`src/rtl/spi_word_initiator.sv`:
```
// SPI mode-0 initiator: shifts one WORD_BITS word per start request, MSB first,
// and captures the responder's word from CIPO within the same frame.
module spi_word_initiator #(
  parameter int unsigned WORD_BITS   = 64,
  parameter int unsigned HALF_PERIOD = 4,
  parameter int unsigned CS_SETUP    = 2,
  parameter int unsigned CS_HOLD     = 2,
  parameter int unsigned CS_GAP      = 4
) (
  input  logic                 CLK,
  input  logic                 reset,
  input  logic                 start,
  input  logic [WORD_BITS-1:0] tx_word,
  input  logic                 hold_cs,
  input  logic                 release_cs,
  output logic                 busy,
  output logic                 done,
  output logic [WORD_BITS-1:0] rx_word,
  output logic                 SCK,
  output logic                 CS,
  output logic                 COPI,
  input  logic                 CIPO
);

  localparam int unsigned BW    = $clog2(WORD_BITS + 1);
  localparam int unsigned MAX_A = (HALF_PERIOD > CS_SETUP) ? HALF_PERIOD : CS_SETUP;
  localparam int unsigned MAX_B = (CS_HOLD > CS_GAP) ? CS_HOLD : CS_GAP;
  localparam int unsigned MAX_D = (MAX_A > MAX_B) ? MAX_A : MAX_B;
  localparam int unsigned CW    = $clog2(MAX_D) + 1;

  localparam logic [CW-1:0] SETUP_LAST = CW'(CS_SETUP - 1);
  localparam logic [CW-1:0] HALF_LAST  = CW'(HALF_PERIOD - 1);
  localparam logic [CW-1:0] HOLD_LAST  = CW'(CS_HOLD - 1);
  localparam logic [CW-1:0] GAP_LAST   = CW'(CS_GAP - 1);
  localparam logic [BW-1:0] BIT_LAST   = BW'(WORD_BITS - 1);

  typedef enum logic [2:0] {IDLE, SETUP, SHIFT_LO, SHIFT_HI, HOLD, GAP} state_e;

  state_e                 state_q, state_d;
  logic [CW-1:0]          cnt_q, cnt_d;
  logic [BW-1:0]          bit_q, bit_d;
  logic [WORD_BITS-1:0]   tx_q, tx_d;
  logic [WORD_BITS-1:0]   rx_sh_q, rx_sh_d;
  logic [WORD_BITS-1:0]   rx_word_q, rx_word_d;
  logic                   hold_q, hold_d;
  logic                   busy_q, busy_d;
  logic                   done_q, done_d;
  logic                   sck_q, sck_d;
  logic                   cs_q, cs_d;
  logic                   copi_q, copi_d;

  always_comb begin
    // NOTE: every next-state signal gets a default here so no path leaves one
    // unassigned; that is what keeps this block from inferring latches.
    state_d   = state_q;
    cnt_d     = cnt_q;
    bit_d     = bit_q;
    tx_d      = tx_q;
    rx_sh_d   = rx_sh_q;
    rx_word_d = rx_word_q;
    hold_d    = hold_q;
    busy_d    = busy_q;
    done_d    = 1'b0;
    sck_d     = sck_q;
    cs_d      = cs_q;
    copi_d    = copi_q;

    unique case (state_q)
      IDLE: begin
        // start outranks release_cs, so a chained word keeps CS asserted
        if (start) begin
          tx_d    = tx_word;
          hold_d  = hold_cs;
          cs_d    = 1'b0;
          copi_d  = tx_word[WORD_BITS-1];
          busy_d  = 1'b1;
          cnt_d   = '0;
          bit_d   = '0;
          state_d = SETUP;
        end else if (!cs_q && release_cs) begin
          cs_d    = 1'b1;
          busy_d  = 1'b1;
          cnt_d   = '0;
          state_d = GAP;
        end
      end
      SETUP: begin
        if (cnt_q == SETUP_LAST) begin
          cnt_d   = '0;
          state_d = SHIFT_LO;
        end else begin
          cnt_d = cnt_q + 1'b1;
        end
      end
      SHIFT_LO: begin
        if (cnt_q == HALF_LAST) begin
          cnt_d   = '0;
          sck_d   = 1'b1;
          state_d = SHIFT_HI;
        end else begin
          cnt_d = cnt_q + 1'b1;
        end
      end
      SHIFT_HI: begin
        if (cnt_q == HALF_LAST) begin
          // CIPO is sampled just before SCK falls, when the responder's bit is settled
          cnt_d   = '0;
          sck_d   = 1'b0;
          rx_sh_d = {rx_sh_q[WORD_BITS-2:0], CIPO};
          if (bit_q == BIT_LAST) begin
            copi_d  = 1'b0;
            state_d = HOLD;
          end else begin
            bit_d   = bit_q + 1'b1;
            copi_d  = tx_q[WORD_BITS-2];
            tx_d    = tx_q << 1;
            state_d = SHIFT_LO;
          end
        end else begin
          cnt_d = cnt_q + 1'b1;
        end
      end
      HOLD: begin
        if (cnt_q == HOLD_LAST) begin
          cnt_d     = '0;
          rx_word_d = rx_sh_q;
          done_d    = 1'b1;
          if (hold_q) begin
            busy_d  = 1'b0;
            state_d = IDLE;
          end else begin
            cs_d    = 1'b1;
            state_d = GAP;
          end
        end else begin
          cnt_d = cnt_q + 1'b1;
        end
      end
      GAP: begin
        if (cnt_q == GAP_LAST) begin
          cnt_d   = '0;
          busy_d  = 1'b0;
          state_d = IDLE;
        end else begin
          cnt_d = cnt_q + 1'b1;
        end
      end
      default: state_d = IDLE;
    endcase
  end

  // NOTE: sequential state uses non-blocking assignments so every register
  // samples its next value from the same pre-edge snapshot.
  always_ff @(posedge CLK) begin
    if (reset) begin
      state_q   <= IDLE;
      cnt_q     <= '0;
      bit_q     <= '0;
      tx_q      <= '0;
      rx_sh_q   <= '0;
      rx_word_q <= '0;
      hold_q    <= 1'b0;
      busy_q    <= 1'b0;
      done_q    <= 1'b0;
      sck_q     <= 1'b0;
      cs_q      <= 1'b1;
      copi_q    <= 1'b0;
    end else begin
      state_q   <= state_d;
      cnt_q     <= cnt_d;
      bit_q     <= bit_d;
      tx_q      <= tx_d;
      rx_sh_q   <= rx_sh_d;
      rx_word_q <= rx_word_d;
      hold_q    <= hold_d;
      busy_q    <= busy_d;
      done_q    <= done_d;
      sck_q     <= sck_d;
      cs_q      <= cs_d;
      copi_q    <= copi_d;
    end
  end

  assign busy    = busy_q;
  assign done    = done_q;
  assign rx_word = rx_word_q;
  assign SCK     = sck_q;
  assign CS      = cs_q;
  assign COPI    = copi_q;

endmodule

```
`config.mk`:
```
export PLATFORM = ihp-sg13g2
export DESIGN_NAME = spi_word_initiator
export DESIGN_NICKNAME = d
export VERILOG_FILES = /design/src/rtl/spi_word_initiator.sv
export SDC_FILE = /design/constraint.sdc
export NUM_CORES = 1
export LEC_CHECK = 0
export BUFFER_PORTS_ARGS = -buffer_cell sg13g2_buf_2
export CAP_MARGIN = 20
export CORE_MARGIN = 17
export CORE_UTILIZATION = 46
export DETAILED_ROUTE_END_ITERATION = 8
export GPL_TIMING_DRIVEN = 1
export PLACE_DENSITY = 0.67
export REMOVE_ABC_BUFFERS = 1
export SETUP_SLACK_MARGIN = 0.02
export SYNTH_ARGS = -nofsm -noshare
export SYNTH_HDL_FRONTEND = slang
export SYNTH_SLANG_ARGS = --single-unit
```
`constraint.sdc`:
```
create_clock -name CLK -period 2.5 [get_ports CLK]
set_input_delay 0.5 -clock CLK [delete_from_list [all_inputs] [get_ports CLK]]
set_output_delay 0.5 -clock CLK [all_outputs]
set_load 0.02 [all_outputs]
```
==> impl_metrics.yaml, run 1 <==
global_route:
  metal4_usage: 0.000629
  first_global_vias: 8236
  grt_pass1_wl_mm: 51.5
  gr-usage-metal2: 0.195
  grt_util_metal3: 0.119
  grt.busiest_layer: "Metal2"
  grt_max_degree: 9
  grtUsageTotal: 0.0765
  antenna_found_initial: 0
  grt_overflow_total: 0
final_layout:
  n_antenna_cell: 0
  multi_input_area_mm2: 0.00706
  area_delta_synth_final_pct: 20.7
  drive_above_1_share: 0.160
  final_area_mm2: 0.0225
  utilization: 0.570
  register_area_mm2: 0.0103
  nets: 1546
  fill_cells: 2175
yosys:
  netlist-cell-type-count: 35
  synth-seq-area-share: 0.552
  synth.avg_cell_area_um2: 17.4
  synth_ff_type: "dfrbpq_1"
  yosysWarnings: 1
  netlist_top_cells_count: "nand2_1 (269), dfrbpq_1 (210), a21oi_1 (154)"
  ys_seq_elements: 210
  synth.top_cell.area_share: 0.552
  synthCells: 1068
  synth_top_cell_by_area: "dfrbpq_1"
  synthMostInstantiatedCell: "nand2_1"
  synth_area_mm2: 0.0186
  synth_area_leaders: "dfrbpq_1 (55%), nand2_1 (10%), a21oi_1 (7.5%)"
sta:
  setup_tns_ns: 0
  rsz0062_at_grt: "false"
  slew_viol_final: 0
  drv_fanout: 0
  tightest_slew_ns: 0.533
  setup_violations: 0
  fmax_mhz: 501
  hold_viol_final: 0
  skew_ns: 0.00754
  timing.final.crit_period_ns: 1.99
  fin_crit_sh: 0.798
  relSlewSlack: 0.787
pwr:
  vdd_drop_max_v: 0.0136
  p_comb_frac: 0.128
  pwr-share-seq: 0.568
  clkPwrFrac: 0.303
  power.switching_mw: 1.80
  p_int_mw: 7.37
  total_power_mw: 9.17
  powerDensity_mw_per_mm2: 408
  switching_share: 0.196
  p_leak_nw: 1170
clock_network:
  clkTransAtPathRegs_ns: 0.03
  cts_buffers: 32
  cts_root_buf: "buf_8"
  clock_latency_ns: 0.30
  cts.path.max_buffers: 3
  ctsResizeCount: 0
  tritoncts: "done"
  postCtsSetupRepairBufs: 0
  cts-hold-fix-buffers: 0
  clkSinkCount: 210
  htreeDepth: 2
setup_path:
  rr_worst_depth: 8
  max_stage_delay_ns: 0.48
  cpMaxStageDelayCell: "nand4_1"
  cp_max_fo: 8
  required_ns: 2.66
  critical_path.top_delay_family: "simple AND/OR/NAND/NOR gates"
  rrSetupSlack_ns: 0.51
  worstSetupPathType: "flop to flop"
  cp_num_buf_inv: 3
  crit_chain: "nor2b_2 > nand4_1 > a21oi_2 > buf_1 > buf_1 > buf_1 > nor2_1 > nor3_1"
  startpoint_type: "flop"
  cp_num_cells: 8
  worst_path_most_repeated_cell: "buf_1"
  end_kind: "flop"
  arrival_ns: 2.15
drt:
  viasPerCell: 5.26
  ant_nets: 0
  drtIter0Drc: 322
  first_pass_iters: 4
  drc_errors: 0
  vias: 7771
  routedWlPerCell_um: 21.8
  routed_wl_mm: 32.2
floorplanning:
  core_area_mm2: 0.0394
  start_util: 0.472
  io_pins: 139
  placementRows: 52
  die_h_um: 235
  die_w_um: 235
  taps: 0
  die_area_mm2: 0.0553
placement:
  gp_congestion: 0.489
  hpwl_mm: 24.7
  portBuffers: 138
  postPlaceCellArea_mm2: 0.0211
flow_run:
  drv_cap: 0
hold_path:
  hold_depth: 2
  min_path_type: "flop to flop"
run_status:
  status: "finished clean"
## cell families after synthesis
| logic type | Yosys count | share of synthesized area |
|---|---|---|
| xor gates and xnor gates | 1 | 0.000779 |
| DFF | 210 | 0.552 |
| other | 1 | 0.000390 |
| and+or+nand+nor | 512 | 0.226 |
| AOI/OAI and AO/OA | 181 | 0.0913 |
| muxes | 62 | 0.0604 |
| buffers and inverters | 101 | 0.0684 |
## through the flow
stage | worst slack [ns] | std cells | hold slack (ns)
floorplan | -1.63 | 1186 | 0.256
global placement | 0.554 | 1442 | 0.280
detailed placement | 0.536 | 1442 | 0.284
CTS | 0.511 | 1476 | 0.291
global route | 0.288 | 1476 | 0.308
finish | 0.506 | 1476 | 0.288
## cell usage in the layout, fill, tap and decap left out
cell type / n
nor2_1: 102
xnor2_1: 1
nor2b_2: 2
a21o_1: 7
nand2b_1: 9
buf_8: 6
or2_1: 1
nor3_1: 53
buf_1: 115
nand2_1: 269
and4_1: 1
o21ai_1: 14
mux2_1: 62
tiehi: 210
nand3_1: 4
and3_1: 1
inv_2: 1
dfrbpq_1: 210
and2_1: 1
nor4_2: 1
nor2b_1: 1
nand4_1: 5
nor4_1: 2
a21oi_2: 1
a21oi_1: 154
a221oi_1: 5
buf_2: 140
nor2_2: 39
nand3b_1: 3
or4_1: 1
buf_16: 29
inv_1: 9
nand2_2: 1
nor3_2: 16
## worst paths after layout
check,from,endpoint
worst min-delay path,bit_q[6],bit_q[6]
worst max register to register,state_q[1],tx_q[4]
worst max-delay path,state_q[1],tx_q[4]
worst min register to register,bit_q[6],bit_q[6]
## power groups by stage
stage	combinational, mW	sequential, mW	clock [mW]
5_1_grt	1.33	5.24	2.95
3_5_place_dp	1.17	5.25	0
6_report	1.18	5.21	2.78
2_1_floorplan	0.876	5.23	0
4_1_cts	1.17	5.21	2.83
3_3_place_gp	1.15	5.25	0
## worst reg2reg max path, stage by stage, from the launching register on
cell and delay, ns:
dfrbpq_1 0.26, nor2b_2 0.20, nand4_1 0.48, a21oi_2 0.24, buf_1 0.17, buf_1 0.17
buf_1 0.17, nor2_1 0.06, nor3_1 0.11
## layout make-up
class                      instances  area share
inverter                          10     0.00250
multi-input combinational        756       0.314
tie                              210      0.0678
sequential                       210       0.457
timing repair buffer             256      0.0946
clock buffer                      34      0.0637
## sequential cells by signal, summed over array words and instances (netlist names), 3 cells and up
name,count
tx_q,63
bit_q,7
cnt_q,3
state_q,3
rx_word,64
rx_sh_q,64
## metal layers
metal	vias up	share of wire	wire, µm
Metal1	4303	-	-
Metal4	2	0.017	540
Metal2	3365	0.57	18200
Metal5	-	0.00025	8
Metal3	101	0.42	13400
No activity file was read; power rests on OpenSTA's default activity.
==> inputs of run 2 (changes only) <==
PLACE_DENSITY = 0.7   (was 0.67)
clock period = 1.7 ns   (was 2.5 ns; I/O delays follow)
==> run 2 against run 1 <==
  * Worst hold slack worse by 0.072 ns
  * Critical endpoint is now rx_sh_q[3]
  * Register-to-register slack worse by 0.33 ns
  * Maximum frequency up 31%
  * Via count is 1.5% higher
  * Global-route usage up 0.22 points
  * Routed wire length up 2.4%
  * Sequential cell count unchanged
==> impl_metrics.yaml, run 2 (same netlist as run 1, synthesis figures left out) <==
clock_network:
  clkTransAtPathRegs_ns: 0.03
  cts-hold-fix-buffers: 0
  tritoncts: "done"
  cts.path.max_buffers: 3
  clock_latency_ns: 0.31
  htreeDepth: 2
  cts_root_buf: "buf_8"
  cts_buffers: 32
  clkSinkCount: 210
sta:
  fmax_mhz: 657
  fin_crit_sh: 0.895
  tightest_slew_ns: 0.323
  timing.final.crit_period_ns: 1.52
  drv_fanout: 0
  skew_ns: 0.0173
  hold_viol_final: 0
  relSlewSlack: 0.871
  setup_violations: 0
  slew_viol_final: 0
  rsz0062_at_grt: "false"
pwr:
  switching_share: 0.196
  clkPwrFrac: 0.302
  p_int_mw: 10.9
  p_leak_nw: 1160
  vdd_drop_max_v: 0.0135
  pwr-share-seq: 0.566
  p_comb_frac: 0.132
  powerDensity_mw_per_mm2: 594
  total_power_mw: 13.5
  power.switching_mw: 2.65
drt:
  routedWlPerCell_um: 22.1
  first_pass_iters: 4
  viasPerCell: 5.29
  routed_wl_mm: 33.0
  vias: 7887
  drtIter0Drc: 425
  drc_errors: 0
  metal4_length_um: 535
  ant_nets: 0
  dr_wl_metal3_mm: 13.8
  drt-metal2-wl_mm: 18.6
floorplanning:
  io_pins: 139
  taps: 0
  die_area_mm2: 0.0553
  start_util: 0.472
  die_h_um: 235
  core_area_mm2: 0.0394
  die_w_um: 235
  placementRows: 52
final_layout:
  final_area_mm2: 0.0228
  nets: 1560
  fill_cells: 2109
  n_antenna_cell: 0
  area_delta_synth_final_pct: 22.4
  drive_above_1_share: 0.173
  multi_input_area_mm2: 0.00706
  register_area_mm2: 0.0103
  layout_commonest_cell: "nand2_1"
  final_cell_mix: "nand2_1 (269), dfrbpq_1 (210), tiehi (210)"
setup_path:
  crit_chain: "buf_1 > nand2b_1 > nor4_2 > buf_8 > buf_1 > nand2_1 > a21oi_1"
  cp_max_fo: 8
  max_stage_delay_ns: 0.32
  cpMaxStageDelayCell: "nor4_2"
  startpoint_type: "flop"
  critical_path.top_delay_family: "simple AND/OR/NAND/NOR gates"
  worst_path_most_repeated_cell: "buf_1"
  cp_num_buf_inv: 3
  end_kind: "flop"
  required_ns: 1.86
  arrival_ns: 1.68
  worstSetupPathType: "flop to flop"
placement:
  gp_congestion: 0.483
  portBuffers: 138
  postPlaceCellArea_mm2: 0.0213
  hpwl_mm: 25.6
global_route:
  grt_max_degree: 9
  grt_pass1_wl_mm: 52.9
  grtUsageTotal: 0.0788
  antenna_found_initial: 0
  first_global_vias: 8370
  grt_overflow_total: 0
run_status:
  status: "finished clean"
hold_path:
  min_path_type: "primary input to flop"
flow_run:
  drv_cap: 0
run 2: changes by cell type in the layout (fill, tap and decap cells not counted):
cell    previous run  this run
buf_2            140       148
buf_8              6        17
buf_1            115       108
and4_1             1         0
buf_4              0         2
and4_2             0         1
run 2: metal layers:
metal / vias to the layer above / global-route usage / share of wire
Metal1: 4328 / - / -
Metal5: - / 0 / 0
Metal2: 3485 / 0.201 / 0.57
Metal3: 74 / 0.121 / 0.42
Metal4: 0 / 0.000943 / 0.016
run 2: timing repair:
item                                    4_1_cts  5_1_grt
resized for setup                             0        3
endpoints found under the setup margin        0       15
setup buffers                                 0        2
run 2: power groups by stage:
stage          Combinational (mW)  Clock (mW)  Sequential [mW]
2_1_floorplan                1.29           0             7.70
3_3_place_gp                 1.74           0             7.71
3_5_place_dp                 1.77           0             7.72
4_1_cts                      1.78        4.17             7.67
5_1_grt                      2.00        4.33             7.71
6_report                     1.79        4.09             7.66
run 2: path summary, 6_finish.rpt:
check	startpoint	endpoint	slack [ns]	cells past startpoint
setup reg to reg	state_q[2]	rx_sh_q[3]	0.18	7
hold / removal	hold_cs	hold_q	0.22	3
setup / recovery	state_q[2]	rx_sh_q[3]	0.18	7
hold reg to reg	bit_q[6]	bit_q[6]	0.29	2
run 2: worst min-delay path, delay by kind of cell:
kind            cells  cell delay (ns)
buf+inv             1             0.06
compound gates      1             0.05
simple gates        1             0.03
run 2: through the flow:
| stage | setup TNS, ns | worst slack [ns] | std cells | hold WS (ns) | utilization |
|---|---|---|---|---|---|
| 4_1_cts | 0 | 0.102 | 1488 | 0.196 | 0.578 |
| 5_1_grt | 0 | 0.0288 | 1490 | 0.199 | 0.578 |
| 3_5_place_dp | 0 | 0.126 | 1454 | 0.271 | 0.541 |
| 6_report | 0 | 0.179 | 1490 | 0.216 | 0.578 |
| 2_1_floorplan | -271.50 | -2.43 | 1186 | 0.256 | - |
| 3_3_place_gp | 0 | 0.170 | 1454 | 0.273 | 0.541 |
run 2: final cells by class:
cell class                 instances  share of cell area
timing repair buffer             270               0.107
clock buffer                      34              0.0629
inverter                          10             0.00247
multi-input combinational        756               0.310
sequential                       210               0.451
tie                              210              0.0668
==> inputs of run 3 (changes only) <==
ABC_AREA = 1   (was not set)
==> run 3 against run 2 <==
  * Clock power about the same
  * Sequential power increased by 3.8%
  * Critical path depth increased by 4
  * Register-to-register slack about the same
  * Synthesized cell count increased by 8.5%
  * Worst hold slack got worse by 0.00058 ns
  * Non-clock buffer count increased by 14
  * Via count increased by 4.4%
  * Clock skew decreased by 0.013 ns
  * Maximum frequency about the same
  * Largest cell class unchanged
==> impl_metrics.yaml, run 3 <==
pwr:
  total_power_mw: 14.0
  p_leak_nw: 1080
  powerDensity_mw_per_mm2: 619
  vdd_drop_max_v: 0.0265
floorplanning:
  io_pins: 139
  placementRows: 51
  die_h_um: 232
  start_util: 0.474
  taps: 0
  die_w_um: 232
  die_area_mm2: 0.0539
  core_area_mm2: 0.0381
yosys:
  synth_area_leaders: "dfrbpq_1 (57%), a21oi_1 (11%), o21ai_1 (6.9%)"
  synthMostInstantiatedCell: "a21oi_1"
  synth_ff_type: "dfrbpq_1"
  netlist-cell-type-count: 22
  synth_top_cell_by_area: "dfrbpq_1"
  synth_comb_area_leader: "compound AO/OA/AOI/OAI gates"
  yosys.area_share.simple: 0.173
  synthMuxAreaShare: 0
  synth.avg_cell_area_um2: 15.6
  synth-compound-area-share: 0.177
  synth_xor_area_frac: 0.000804
  synthCells: 1159
  synth_area_mm2: 0.0181
  synth-seq-area-share: 0.570
  yosysWarnings: 1
  ys_seq_elements: 210
  synth.top_cell.area_share: 0.570
  netlist_top_cells_count: "a21oi_1 (215), dfrbpq_1 (210), nor2_1 (142)"
setup_path:
  worstSetupPathType: "flop to flop"
  rr_worst_depth: 11
  required_ns: 1.87
  end_kind: "flop"
  cp_max_fo: 8
  rrSetupSlack_ns: 0.18
  startpoint_type: "flop"
  max_stage_delay_ns: 0.22
  cpMaxStageDelayCell: "dfrbpq_1"
  crit_chain: "inv_2 > nor2_2 > nand2_1 > inv_1 > nand4_1 > buf_2 > buf_1 > buf_1 > nand3_1 > nand2_1 > nor2_1"
  arrival_ns: 1.69
sta:
  drv_fanout: 0
  slew_viol_final: 0
  relSlewSlack: 0.881
  hold-worst-slack_ns: 0.215
  fin_crit_sh: 0.895
  skew_ns: 0.00420
  fmax_mhz: 657
  tightest_slew_ns: 0.298
  hold_viol_final: 0
  timing.final.crit_period_ns: 1.52
  rsz0062_at_grt: "false"
  setup_violations: 0
global_route:
  grt_overflow_total: 0
  grt_pass1_wl_mm: 52.4
  grt_max_degree: 9
  antenna_found_initial: 0
  first_global_vias: 8474
  grtUsageTotal: 0.0790
clock_network:
  clkTransAtPathRegs_ns: 0.03
  cts_buffers: 32
  cts_root_buf: "buf_8"
  clkSinkCount: 210
  clock_latency_ns: 0.30
  htreeDepth: 2
  cts.path.max_buffers: 3
  tritoncts: "done"
final_layout:
  final_area_mm2: 0.0227
  layout_commonest_cell: "a21oi_1"
  nets: 1668
  n_antenna_cell: 0
  final_cell_mix: "a21oi_1 (215), dfrbpq_1 (210), tiehi (210)"
  drive_above_1_share: 0.133
  fill_cells: 2097
  area_delta_synth_final_pct: 25.5
drt:
  routedWlPerCell_um: 20.4
  routed_wl_mm: 32.5
  drc_errors: 0
  viasPerCell: 5.15
  vias: 8234
  first_pass_iters: 4
  drtIter0Drc: 412
  ant_nets: 0
placement:
  postPlaceCellArea_mm2: 0.0212
  gp_congestion: 0.492
  portBuffers: 138
  hpwl_mm: 25.2
hold_path:
  min_path_type: "primary input to flop"
  hold_depth: 3
flow_run:
  drv_cap: 0
run_status:
  status: "finished clean"
==> run 3: layout make-up <==
class,count,area (µm²),share of cell area
Sequential cell,210,10300,0.454
Multi-Input combinational cell,742,6340,0.280
Timing Repair Buffer,284,2420,0.107
Tie cell,210,1520,0.0673
Clock buffer,34,1430,0.0633
Inverter,118,655,0.0289
==> run 3: kinds of logic after synthesis <==
| family | after synthesis |
|---|---|
| xor+xnor | 1 |
| buf+inv | 206 |
| flops | 210 |
| compound gates | 353 |
| simple gates | 388 |
| other cells | 1 |
==> run 3: critical path: cells and delay by family (launching register included) <==
family	cells	cell delay, ns
buffers and inverters	5	0.57
DFF	1	0.22
and+or+nand+nor	6	0.58
==> run 3: path summary, 6_finish.rpt <==
| kind | start | to |
|---|---|---|
| max reg2reg | state_q[1] | tx_q[9] |
| min | hold_cs | hold_q |
| min reg2reg | rx_word[54] | rx_word[54] |
| max | state_q[1] | tx_q[9] |
==> run 3: timing repair <==
action                     CTS  global route
resized for setup            0            10
setup buffers                0             0
setup endpoints to repair    0            34
hold buffers                 0             0
==> run 3: routing by layer <==
layer   routed length (µm)  vias to the layer above  global-route usage
Metal4                 296                        0                   0
Metal2               18400                     3534               0.204
Metal1                   -                     4638                   -
Metal5                   0                        -                   0
Metal3               13900                       62               0.121
==> run 3: power by group <==
| part | internal [mW] | switching (mW) | total, mW |
|---|---|---|---|
| sequential | 7.70 | 0.247 | 7.95 |
| combinational | 0.858 | 1.12 | 1.97 |
| clock | 2.68 | 1.42 | 4.10 |
| total | 11.2 | 2.78 | 14.0 |
==> run 3: per-stage QoR <==
stage,utilization,worst slack (ns),std cells,setup TNS (ns)
final,0.594,0.179,1598,0
after detailed placement,0.556,0.149,1564,0
after floorplan,-,-3.13,1280,-454.82
after global placement,0.556,0.186,1564,0
after global routing,0.594,0.0316,1598,0
after CTS,0.594,0.135,1598,0
